<file path="src/rtl/ram32x2_ctl_pkg.sv">
`default_nettype none
// +--------------------------------------------------------------------------+
// | Module   : ram32x2_ctl_pkg                                               |
// | Purpose  : Shared types and constants for the 32x2 bipolar RAM           |
// |            controller: geometry, port-select codes, FSM state encoding.  |
// | Revision : 1.0  initial release                                          |
// +--------------------------------------------------------------------------+
package ram32x2_ctl_pkg;

  localparam int ADDR_W = 5;
  localparam int DATA_W = 2;
  localparam int WORDS  = 32;

  // Port-select codes used by the arbiter's last-grant register and by the
  // operand register that remembers who owns the in-flight access.
  localparam logic PORT_A = 1'b0;
  localparam logic PORT_B = 1'b1;

  typedef enum logic [3:0] {
    ST_INIT_SETUP = 4'd0,
    ST_INIT_PULSE = 4'd1,
    ST_INIT_HOLD  = 4'd2,
    ST_IDLE       = 4'd3,
    ST_RD_SETUP   = 4'd4,
    ST_RD_LATCH   = 4'd5,
    ST_WR_SETUP   = 4'd6,
    ST_WR_PULSE   = 4'd7,
    ST_WR_HOLD    = 4'd8,
    ST_ACK        = 4'd9
  } state_e;

endpackage : ram32x2_ctl_pkg
`default_nettype wire

</file>
<file path="src/rtl/ram32x2_ctl_arb.sv">
`default_nettype none
// +--------------------------------------------------------------------------+
// | Module   : rr_arb2                                                       |
// | Purpose  : Two-requester round-robin arbiter. Grants are combinational   |
// |            from req/en; the last-grant register only moves on a real     |
// |            grant, so a tie goes to the port not served last.             |
// | Ports    : clk, rst_n   - clock, async active-low reset                  |
// |            en           - arbitration enabled (controller in IDLE)       |
// |            req_a, req_b - requests                                       |
// |            gnt_a, gnt_b - one-hot (or zero) grant                        |
// | Revision : 1.0  initial release                                          |
// +--------------------------------------------------------------------------+
module rr_arb2
  import ram32x2_ctl_pkg::*;
(
  input  logic clk,
  input  logic rst_n,
  input  logic en,
  input  logic req_a,
  input  logic req_b,
  output logic gnt_a,
  output logic gnt_b
);

  logic last_q;
  logic last_d;

  always_comb begin
    gnt_a  = en & req_a & (~req_b | (last_q == PORT_B));
    gnt_b  = en & req_b & (~req_a | (last_q == PORT_A));
    last_d = last_q;
    if (gnt_a) begin
      last_d = PORT_A;
    end else if (gnt_b) begin
      last_d = PORT_B;
    end
  end

  // Resetting to B hands the first tie to A.
  always_ff @(posedge clk or negedge rst_n) begin
    if (!rst_n) begin
      last_q <= PORT_B;
    end else begin
      last_q <= last_d;
    end
  end

endmodule : rr_arb2
`default_nettype wire

</file>
<file path="src/rtl/ram32x2_ctl.sv">
`default_nettype none
// +--------------------------------------------------------------------------+
// | Module   : ram32x2_ctl                                                   |
// | Purpose  : Sequencer/arbiter for one 32x2 latched bipolar RAM. Zero-     |
// |            fills the part after reset, then serves port A and port B     |
// |            round-robin. Every RAM strobe comes straight from a flop.     |
// | Ports    : clk, reset_n          - clock, async active-low reset         |
// |            {a,b}_req/we/addr/wdata/wmask - request side, held to ack     |
// |            {a,b}_ack, {a,b}_rdata        - completion pulse, read data   |
// |            init_busy             - sweep in progress                     |
// |            ram_a, ram_i, ram_ce, ram_latch_n, ram_wclk_n,                |
// |            ram_we0_n, ram_we1_n  - RAM pins (outputs)                    |
// |            ram_d                 - RAM data outputs                      |
// | Revision : 1.0  initial release                                          |
// +--------------------------------------------------------------------------+
module ram32x2_ctl
  import ram32x2_ctl_pkg::*;
#(
  parameter logic [1:0] INIT_VALUE    = 2'b00,
  parameter bit         INIT_ON_RESET = 1'b1
) (
  input  logic       clk,
  input  logic       reset_n,
  input  logic       a_req,
  input  logic       a_we,
  input  logic [4:0] a_addr,
  input  logic [1:0] a_wdata,
  input  logic [1:0] a_wmask,
  output logic       a_ack,
  output logic [1:0] a_rdata,
  input  logic       b_req,
  input  logic       b_we,
  input  logic [4:0] b_addr,
  input  logic [1:0] b_wdata,
  input  logic [1:0] b_wmask,
  output logic       b_ack,
  output logic [1:0] b_rdata,
  output logic       init_busy,
  output logic [4:0] ram_a,
  output logic [1:0] ram_i,
  output logic       ram_ce,
  output logic       ram_latch_n,
  output logic       ram_wclk_n,
  output logic       ram_we0_n,
  output logic       ram_we1_n,
  input  logic [1:0] ram_d
);

  localparam logic [ADDR_W-1:0] LAST_ADDR = ADDR_W'(WORDS - 1);

  state_e            state_q, state_d;
  logic [ADDR_W-1:0] cnt_q, cnt_d;
  logic              op_port_q, op_port_d;
  logic [1:0]        op_wmask_q, op_wmask_d;
  logic              init_busy_q, init_busy_d;
  logic [4:0]        ram_a_q, ram_a_d;
  logic [1:0]        ram_i_q, ram_i_d;
  logic              ce_q, ce_d;
  logic              latch_n_q, latch_n_d;
  logic              wclk_n_q, wclk_n_d;
  logic              we0_n_q, we0_n_d;
  logic              we1_n_q, we1_n_d;
  logic              a_ack_q, a_ack_d;
  logic              b_ack_q, b_ack_d;
  logic [1:0]        a_rdata_q, a_rdata_d;
  logic [1:0]        b_rdata_q, b_rdata_d;

  logic arb_en;
  logic gnt_a;
  logic gnt_b;

  rr_arb2 u_arb (
    .clk   (clk),
    .rst_n (reset_n),
    .en    (arb_en),
    .req_a (a_req),
    .req_b (b_req),
    .gnt_a (gnt_a),
    .gnt_b (gnt_b)
  );

  // Strobe flops are loaded with the value belonging to the state being
  // entered, so each strobe is aligned with its state and glitch-free.
  always_comb begin
    state_d     = state_q;
    cnt_d       = cnt_q;
    op_port_d   = op_port_q;
    op_wmask_d  = op_wmask_q;
    init_busy_d = init_busy_q;
    ram_a_d     = ram_a_q;
    ram_i_d     = ram_i_q;
    a_rdata_d   = a_rdata_q;
    b_rdata_d   = b_rdata_q;
    ce_d        = 1'b0;
    latch_n_d   = 1'b1;
    wclk_n_d    = 1'b1;
    we0_n_d     = 1'b1;
    we1_n_d     = 1'b1;
    a_ack_d     = 1'b0;
    b_ack_d     = 1'b0;
    arb_en      = 1'b0;

    unique case (state_q)
      ST_INIT_SETUP: begin
        state_d  = ST_INIT_PULSE;
        ce_d     = 1'b1;
        wclk_n_d = 1'b0;
        we0_n_d  = 1'b0;
        we1_n_d  = 1'b0;
        // ram_i leaves reset at 0; for a non-zero fill word, address 0 picks
        // up INIT_VALUE here, later words already carry it from SETUP entry.
        ram_i_d  = INIT_VALUE;
      end
      ST_INIT_PULSE: begin
        state_d = ST_INIT_HOLD;
        ce_d    = 1'b1;
      end
      ST_INIT_HOLD: begin
        if (cnt_q == LAST_ADDR) begin
          state_d     = ST_IDLE;
          init_busy_d = 1'b0;
        end else begin
          state_d = ST_INIT_SETUP;
          cnt_d   = cnt_q + 1'b1;
          ram_a_d = cnt_q + 1'b1;
          ram_i_d = INIT_VALUE;
          ce_d    = 1'b1;
        end
      end
      ST_IDLE: begin
        arb_en = 1'b1;
        if (gnt_a || gnt_b) begin
          // Operands are captured once here; the requester may change its
          // fields afterwards without disturbing the access.
          op_port_d  = gnt_b ? PORT_B : PORT_A;
          op_wmask_d = gnt_b ? b_wmask : a_wmask;
          ram_a_d    = gnt_b ? b_addr : a_addr;
          ce_d       = 1'b1;
          if (gnt_b ? b_we : a_we) begin
            state_d = ST_WR_SETUP;
            ram_i_d = gnt_b ? b_wdata : a_wdata;
          end else begin
            state_d = ST_RD_SETUP;
          end
        end
      end
      ST_RD_SETUP: begin
        state_d   = ST_RD_LATCH;
        ce_d      = 1'b1;
        latch_n_d = 1'b0;
      end
      ST_RD_LATCH: begin
        state_d = ST_ACK;
        if (op_port_q == PORT_B) begin
          b_rdata_d = ram_d;
          b_ack_d   = 1'b1;
        end else begin
          a_rdata_d = ram_d;
          a_ack_d   = 1'b1;
        end
      end
      ST_WR_SETUP: begin
        state_d  = ST_WR_PULSE;
        ce_d     = 1'b1;
        wclk_n_d = 1'b0;
        we0_n_d  = ~op_wmask_q[0];
        we1_n_d  = ~op_wmask_q[1];
      end
      ST_WR_PULSE: begin
        state_d = ST_WR_HOLD;
        ce_d    = 1'b1;
      end
      ST_WR_HOLD: begin
        state_d = ST_ACK;
        a_ack_d = (op_port_q == PORT_A);
        b_ack_d = (op_port_q == PORT_B);
      end
      ST_ACK: begin
        state_d = ST_IDLE;
      end
      default: begin
        state_d = ST_IDLE;
      end
    endcase
  end

  always_ff @(posedge clk or negedge reset_n) begin
    if (!reset_n) begin
      state_q     <= INIT_ON_RESET ? ST_INIT_SETUP : ST_IDLE;
      cnt_q       <= '0;
      op_port_q   <= PORT_A;
      op_wmask_q  <= 2'b00;
      init_busy_q <= INIT_ON_RESET;
      ram_a_q     <= '0;
      ram_i_q     <= 2'b00;
      ce_q        <= 1'b0;
      latch_n_q   <= 1'b1;
      wclk_n_q    <= 1'b1;
      we0_n_q     <= 1'b1;
      we1_n_q     <= 1'b1;
      a_ack_q     <= 1'b0;
      b_ack_q     <= 1'b0;
      a_rdata_q   <= 2'b00;
      b_rdata_q   <= 2'b00;
    end else begin
      state_q     <= state_d;
      cnt_q       <= cnt_d;
      op_port_q   <= op_port_d;
      op_wmask_q  <= op_wmask_d;
      init_busy_q <= init_busy_d;
      ram_a_q     <= ram_a_d;
      ram_i_q     <= ram_i_d;
      ce_q        <= ce_d;
      latch_n_q   <= latch_n_d;
      wclk_n_q    <= wclk_n_d;
      we0_n_q     <= we0_n_d;
      we1_n_q     <= we1_n_d;
      a_ack_q     <= a_ack_d;
      b_ack_q     <= b_ack_d;
      a_rdata_q   <= a_rdata_d;
      b_rdata_q   <= b_rdata_d;
    end
  end

  assign a_ack       = a_ack_q;
  assign b_ack       = b_ack_q;
  assign a_rdata     = a_rdata_q;
  assign b_rdata     = b_rdata_q;
  assign init_busy   = init_busy_q;
  assign ram_a       = ram_a_q;
  assign ram_i       = ram_i_q;
  assign ram_ce      = ce_q;
  assign ram_latch_n = latch_n_q;
  assign ram_wclk_n  = wclk_n_q;
  assign ram_we0_n   = we0_n_q;
  assign ram_we1_n   = we1_n_q;

endmodule : ram32x2_ctl
`default_nettype wire

</file>
<file path="config.mk">
export PLATFORM = asap7
export DESIGN_NAME = ram32x2_ctl
export DESIGN_NICKNAME = d
export VERILOG_FILES = /design/src/rtl/ram32x2_ctl_pkg.sv /design/src/rtl/ram32x2_ctl_arb.sv /design/src/rtl/ram32x2_ctl.sv
export SDC_FILE = /design/constraint.sdc
export NUM_CORES = 1
export LEC_CHECK = 0
export BUFFER_PORTS_ARGS = -buffer_cell BUFx2_ASAP7_75t_R
export CAP_MARGIN = 0
export CELL_PAD_IN_SITES_DETAIL_PLACEMENT = 0
export CELL_PAD_IN_SITES_GLOBAL_PLACEMENT = 1
export CORE_UTILIZATION = 43
export CORNER = BC
export DETAILED_ROUTE_END_ITERATION = 7
export PLACE_DENSITY_LB_ADDON = 0.3
export SYNTH_ARGS = -nofsm -noshare
export SYNTH_HDL_FRONTEND = slang
export SYNTH_SLANG_ARGS = --single-unit
</file>
<file path="constraint.sdc">
# times in ps, capacitances in fF
create_clock -name clk -period 210 [get_ports clk]
set_input_delay 21 -clock clk [delete_from_list [all_inputs] [get_ports clk]]
set_output_delay 21 -clock clk [all_outputs]
set_load 2 [all_outputs]
</file>
== After elaboration in Yosys (flattened, before gate mapping) ==
Index checks and enable logic that the tools add are counted.
Word-level totals
  register bits after elaboration: 32
  input port bits: 26
  output and inout bits: 19
  logic and storage cells: 88
Cells by class
  add/sub/neg operators: 1
  equality and inequality tests: 12
  mux-type cells: 30
  bitwise logic cells: 13
  reductions and logical operators: 15
Operators with widths (number)
  $pmux 4 s8: 1
  $eq 4x3->1 const B: 4
  $mux 5: 3
  $mux 2: 7
  $mux 1: 11
  $pmux 5 s2: 1
  $reduce_and 2->1: 5
  $eq 4x2->1 const B: 2
  $pmux 1 s2: 4
  $not 1->1: 7
  $ne 2x2->1 const B: 3
  $pmux 2 s3: 1
  $add 5x1->5 const B: 1
  $eq 5x5->1 const B: 1
  $reduce_or 5->1: 1
  $and 1x1->1: 4
  $eq 4x1->1 const B: 1
  $eq 4x4->1 const B: 1
  $logic_not 4->1: 1
  $mux 4: 1
  $reduce_and 4->1: 1
  $reduce_bool 2->1: 2
  $reduce_or 2->1: 2
  $pmux 1 s3: 1
  4 further kinds: 5

== Depth between registers and ports, before layout ==
  depth in word-level cells: 8
  depth in mapped cells: 7
  gate-level depth less buffers: 5

== Modules after synthesis ==
From an unflattened synthesis, not the netlist that was laid out.
Unflattened totals
  cells, all modules: 186
  area total of the unflattened synthesis: 25.690 um^2
Modules (own cells, without submodules)
  ram32x2_ctl: instances 1, cells an instance 177, area each 24.655 um^2, sequential area each 11.751 um^2
  rr_arb2: instances 1, cells an instance 9, area each 1.035 um^2, sequential area each 0.379 um^2

== Worst setup path after synthesis ==
Ideal clock, no wire load.
  path type: register -> register
  from: reg cnt_q[1]
  to: reg ram_a_q[4] (netlist: ram_a[4])
  setup time: 15.2 ps
  arrival: 179.9 ps
  slack: 14.9 ps
  cell stages (with the launch flop): 6
  buffers on the path: 0
  cells stage by stage: DFFASRHQNx1 OR5x1 AND5x1 OR2x2 OA211x2 AOI21x1
On the way
  longest elaborated chain between the ends: 3
  elaborated cells on any way between the ends: 6
Ends and longest elaborated chain
  from (decl): line ram32x2_ctl.sv:52  | logic [ADDR_W-1:0] cnt_q, cnt_d;
  from (signal assigned): line ram32x2_ctl.sv:207  | cnt_q <= cnt_d;
  $add 5x1->5 or $eq 5x5->1 (tied branches): line ram32x2_ctl.sv:125, ram32x2_ctl.sv:119
  $mux 5 or $ne 2x2->1 (tied branches)
  $pmux 5 s2 or $reduce_and 3->1 (tied branches)
  to (signal assigned): line ram32x2_ctl.sv:211  | ram_a_q <= ram_a_d;
  to (decl): line ram32x2_ctl.sv:56  | logic [4:0] ram_a_q, ram_a_d;
Parallel ways exist; a longest one is shown, timed or not. The select of a mux whose other input is x is not followed.
A chain may end at the register's enable or synchronous reset.

== Final worst setup path ==
  from: reg cnt_q[3]
  to: reg ram_a_q[4] (netlist: ram_a[4])
The elaborated chain is that of the path after synthesis.

==> report_table.html <==
<table>
<tr><th>Metric</th><th>Value</th></tr>
<tr><th colspan="2">Cells and area</th></tr>
<tr><td>Top library cells by usage in the layout, fill and taps aside</td><td>BUFx2 (54), INVx1 (34), DFFASRHQNx1 (32), TIEHIx1 (32)</td></tr>
<tr><td>Fraction of final layout cells sized beyond drive strength 1</td><td>41.6%</td></tr>
<tr><td>Final net count</td><td>306</td></tr>
<tr><td>Fin area</td><td>33.9 sq um</td></tr>
<tr><td>Ant diodes</td><td>0</td></tr>
<tr><td>Commonest non-fill, non-tap cell in the layout</td><td>BUFx2</td></tr>
<tr><td>Post-route non-filler standard cell count</td><td>337</td></tr>
<tr><td>Layout overhead on the synthesized area</td><td>28.4%</td></tr>
<tr><th colspan="2">Placement</th></tr>
<tr><td>Worst setup timing slack at the placement stage</td><td>18.2 ps</td></tr>
<tr><td>Post-place instance area</td><td>33.0 sq um</td></tr>
<tr><td>Number of placed instances, taps included</td><td>326</td></tr>
<tr><td>Detailed-placement wirelength estimate</td><td>402 um</td></tr>
<tr><td>Count of buffers from port buffering</td><td>44</td></tr>
<tr><td>Weighted congestion at the end of routability-driven global placement</td><td>0.516</td></tr>
<tr><th colspan="2">Logic synthesis</th></tr>
<tr><td>Cell type contributing the most total cell area after synthesis</td><td>DFFASRHQNx1</td></tr>
<tr><td>Cell area after synthesis</td><td>26.4 sq um</td></tr>
<tr><td>Fraction of registers with async set or reset after synthesis</td><td>100%</td></tr>
<tr><td>Adder and majority gate portion of the synthesized area</td><td>0.497%</td></tr>
<tr><td>Cell count after synthesis</td><td>188</td></tr>
<tr><td>Total of flip-flops plus latches after synthesis</td><td>32</td></tr>
<tr><td>Synthesized-area fraction occupied by xor and xnor cells</td><td>1.82%</td></tr>
<tr><td>Yosys synthesis warning count</td><td>1</td></tr>
<tr><td>Simple-Gate Fraction of Synth Area</td><td>15.3%</td></tr>
<tr><td>Area share of the largest cell type after synthesis</td><td>45.9%</td></tr>
<tr><td>Largest family of logic cells by synthesized area</td><td>compound AO/OA/AOI/OAI gates</td></tr>
<tr><td>Synthesized-area fraction occupied by ao, oa, aoi and oai cells</td><td>26.5%</td></tr>
<tr><td>Seq/Total Area, Yosys</td><td>45.9%</td></tr>
<tr><td>Dominant cells by area after synthesis</td><td>DFFASRHQNx1 (46%), OA211x2 (7.1%), AO21x1 (5.6%)</td></tr>
<tr><td>Distinct cell type count after synthesis</td><td>33</td></tr>
<tr><td>Synthesized area per cell</td><td>0.141 sq um</td></tr>
<tr><td>Top_reg_cell synth</td><td>DFFASRHQNx1</td></tr>
<tr><th colspan="2">Die</th></tr>
<tr><td>Die footprint</td><td>96.8 sq um</td></tr>
<tr><td>Number of primary I/O pins</td><td>45</td></tr>
<tr><td>Y dimension of the die</td><td>9.84 um</td></tr>
<tr><td>Die Wd</td><td>9.84 um</td></tr>
<tr><td>Standard cell core area</td><td>58.8 sq um</td></tr>
<tr><td>Placement row count</td><td>28</td></tr>
<tr><td>Initial core utilization</td><td>44.9%</td></tr>
<tr><th colspan="2">STA</th></tr>
<tr><td>RSZ-0062 raised after global routing</td><td>false</td></tr>
<tr><td>Max transition margin</td><td>64.3%</td></tr>
<tr><td>Number of endpoints failing setup at the final stage</td><td>0</td></tr>
<tr><td>Slew at the pin with the worst max-slew slack</td><td>114 ps</td></tr>
<tr><td>Final setup margin</td><td>14.2 ps</td></tr>
<tr><td>Clock tree skew after final layout</td><td>3.61 ps</td></tr>
<tr><td>Minimum clock period</td><td>196 ps</td></tr>
<tr><td>Peak Freq</td><td>5110 MHz</td></tr>
<tr><td>Final Slew Violations</td><td>0</td></tr>
<tr><td>Final sum of negative setup slack</td><td>0 ps</td></tr>
<tr><td>Number of failing hold endpoints at the final stage</td><td>0</td></tr>
<tr><td>Period utilization</td><td>93.2%</td></tr>
<tr><th colspan="2">Power and ir drop</th></tr>
<tr><td>Pleak</td><td>19.2 nW</td></tr>
<tr><td>Worst vdd rail ir drop</td><td>0.00228 V</td></tr>
<tr><td>Power per unit of standard cell area</td><td>9520 mW/mm^2</td></tr>
<tr><th colspan="2">Flow run</th></tr>
<tr><td>Maximum Capacitance Violations</td><td>0</td></tr>
<tr><th colspan="2">Worst setup path</th></tr>
<tr><td>Category of the most critical setup path</td><td>reg -&gt; reg</td></tr>
<tr><td>Stage delay of the slowest cell on the critical path</td><td>48 ps</td></tr>
<tr><td>Nature of the critical path startpoint</td><td>register</td></tr>
<tr><td>Top delay family on crit path</td><td>simple AND/OR/NAND/NOR gates</td></tr>
<tr><td>Critical path cell sequence</td><td>OR5x1, AND5x1, OR2x2, OA211x2, AOI21x1</td></tr>
<tr><td>Setup crit end kind</td><td>register</td></tr>
<tr><td>Critical-path cell with the highest stage delay</td><td>DFFASRHQNx1</td></tr>
<tr><td>Maximum fanout encountered on the critical timing path</td><td>6</td></tr>
<tr><td>Buffers and inverters on the worst path</td><td>0</td></tr>
<tr><td>Critical Path AT</td><td>219 ps</td></tr>
<tr><td>Required arrival time at the worst endpoint</td><td>234 ps</td></tr>
<tr><th colspan="2">Global route</th></tr>
<tr><td>M3 layer usage reported by global route</td><td>12.7%</td></tr>
<tr><td>Number of global-route vias before repair</td><td>1879</td></tr>
<tr><td>Largest net degree at the start of global routing</td><td>33</td></tr>
<tr><td>M4 track demand over resource</td><td>2.58%</td></tr>
<tr><td>Global routing M2 resource utilization</td><td>14.2%</td></tr>
<tr><td>Sum of overflow across all layers after global routing</td><td>0</td></tr>
<tr><td>All-Layer GR Usage</td><td>6.63%</td></tr>
<tr><td>Most crowded layer after global routing</td><td>M2</td></tr>
<tr><td>Wire length of the first global-routing pass</td><td>825 um</td></tr>
<tr><th colspan="2">Clocking</th></tr>
<tr><td>Number of buffers added for setup after CTS</td><td>0</td></tr>
<tr><td>TritonCTS clock tree</td><td>built</td></tr>
<tr><td>Inserted Clock Buffers</td><td>5</td></tr>
<tr><td>Clock edge transition at the registers on the reported setup and hold paths</td><td>23 ps</td></tr>
<tr><td>Number of sinks handled by clock tree synthesis</td><td>32</td></tr>
<tr><td>Clock root buffer master</td><td>BUFx2</td></tr>
<tr><td>CTS H-tree lvls</td><td>2</td></tr>
<tr><td>Clock Latency Late Sink</td><td>38 ps</td></tr>
<tr><td>CTS max path bufs</td><td>2</td></tr>
<tr><th colspan="2">Detailed routing</th></tr>
<tr><td>Post-route ant nets</td><td>0</td></tr>
<tr><td>DRC violations left</td><td>0</td></tr>
<tr><td>Mean routed wirelength per cell</td><td>1.53 um</td></tr>
<tr><td>M4 WL post-DR</td><td>43 um</td></tr>
<tr><td>Detail-routed via count per cell</td><td>6.06</td></tr>
<tr><td>WL M2</td><td>201 um</td></tr>
<tr><td>First DRT Iteration DRCs</td><td>45</td></tr>
<tr><td>First-pass DRT Iterations</td><td>2</td></tr>
<tr><td>Via count</td><td>2042</td></tr>
<tr><td>Final WL</td><td>515 um</td></tr>
<tr><td>Wire length on M3</td><td>238 um</td></tr>
<tr><th colspan="2">Run status</th></tr>
<tr><td>Result of the run</td><td>finished, final reports clean</td></tr>
<tr><th colspan="2">Hold path</th></tr>
<tr><td>Worst min-delay path category</td><td>in -&gt; reg</td></tr>
</table>
## flip-flops by register name, summed over array words and instances (netlist names)
| register | cells |
|---|---|
| a_ack | 1 |
| a_rdata | 2 |
| b_ack | 1 |
| b_rdata | 2 |
| cnt_q | 5 |
| init_busy | 1 |
| op_port_q | 1 |
| op_wmask_q | 2 |
| ram_a | 5 |
| ram_ce | 1 |
| ram_i | 2 |
| ram_latch_n | 1 |
| ram_wclk_n | 1 |
| ram_we0_n | 1 |
| ram_we1_n | 1 |
| state_q | 4 |
| u_arb.last_q | 1 |
## power by group
group	internal [mW]	total [mW]	switching (mW)
logic	0.0170	0.0382	0.0212
clock network	0.0654	0.141	0.0760
registers	0.143	0.143	0
total	0.226	0.323	0.0971
## kinds of logic (layout without fill, tap and decap cells)
| kind of cell | Yosys count | count (layout) |
|---|---|---|
| AO/OA/AOI/OAI | 64 | 64 |
| buffers and inverters | 44 | 106 |
| AND/OR/NAND/NOR | 43 | 43 |
| flip-flops | 32 | 32 |
| XOR/XNOR | 3 | 3 |
| adder cells (fa/ha/maj) | 1 | 1 |
| other | 1 | 32 |
## cell usage after synthesis (all sizes together), types with 2 or more instances
| cell type | count |
|---|---|
| INV | 34 |
| DFFASRHQN | 32 |
| AO21 | 21 |
| OA211 | 16 |
| NAND2 | 12 |
| BUF | 10 |
| OA21 | 9 |
| OR3 | 7 |
| OR2 | 5 |
| AOI21 | 4 |
| NOR2 | 4 |
| OAI21 | 4 |
| OR4 | 4 |
| AND3 | 3 |
| OA22 | 3 |
| AND2 | 2 |
| AND4 | 2 |
| AND5 | 2 |
| AO221 | 2 |
| AO32 | 2 |
| XNOR2 | 2 |
## worst paths after layout
kind | startpoint | end | slack, ps | cells past startpoint
setup / recovery | cnt_q[3] | ram_a[4] | 14 | 5
hold / removal | a_req | op_port_q | 2 | 3
setup reg to reg | cnt_q[3] | ram_a[4] | 14 | 5
hold reg to reg | op_wmask_q[0] | op_wmask_q[0] | 39 | 1
max in group asynchronous | reset_n | ram_we0_n | 147 | 2
min in group asynchronous | reset_n | ram_i[1] | 6 | 2
## per-layer routing
| metal | vias to the layer above | share of wire [%] |
|---|---|---|
| M7 | - | 0 |
| M1 | 799 | - |
| M5 | 0 | 6.0 |
| M6 | 0 | 0 |
| M4 | 35 | 8.3 |
| M2 | 1095 | 39 |
| M3 | 113 | 46 |
## per-stage QoR
stage | power [mW] | hold WS, ps | utilization, %
global route | 0.333 | 1.53 | 57.7
detailed placement | 0.185 | 38.5 | 56.2
global placement | 0.185 | 38.4 | 56.2
finish | 0.323 | 2.18 | 57.7
CTS | 0.324 | 1.81 | 57.7
floorplan | 0.168 | -4.79 | -
## tightest hold or removal path, delay by kind of cell
family,cells,cell delay [ps]
AOI/OAI and AO/OA,2,19
buffers and inverters,1,13
## area by class of cell
cell class / instances / area, sq um
sequential: 32 / 12.1
multi-input combinational: 111 / 11.7
fill: 343 / 24.9
timing repair buffer: 64 / 4.91
inverter: 34 / 1.49
tie: 32 / 1.40
tap: 56 / 1.63
clock buffer: 8 / 0.685
## what timing repair did
action / 4_1_cts / 5_1_grt
hold endpoints to repair: 5 / 0
hold buffers: 3 / 0
resized for setup: 0 / 0
No activity file was read; power rests on OpenSTA's default activity.
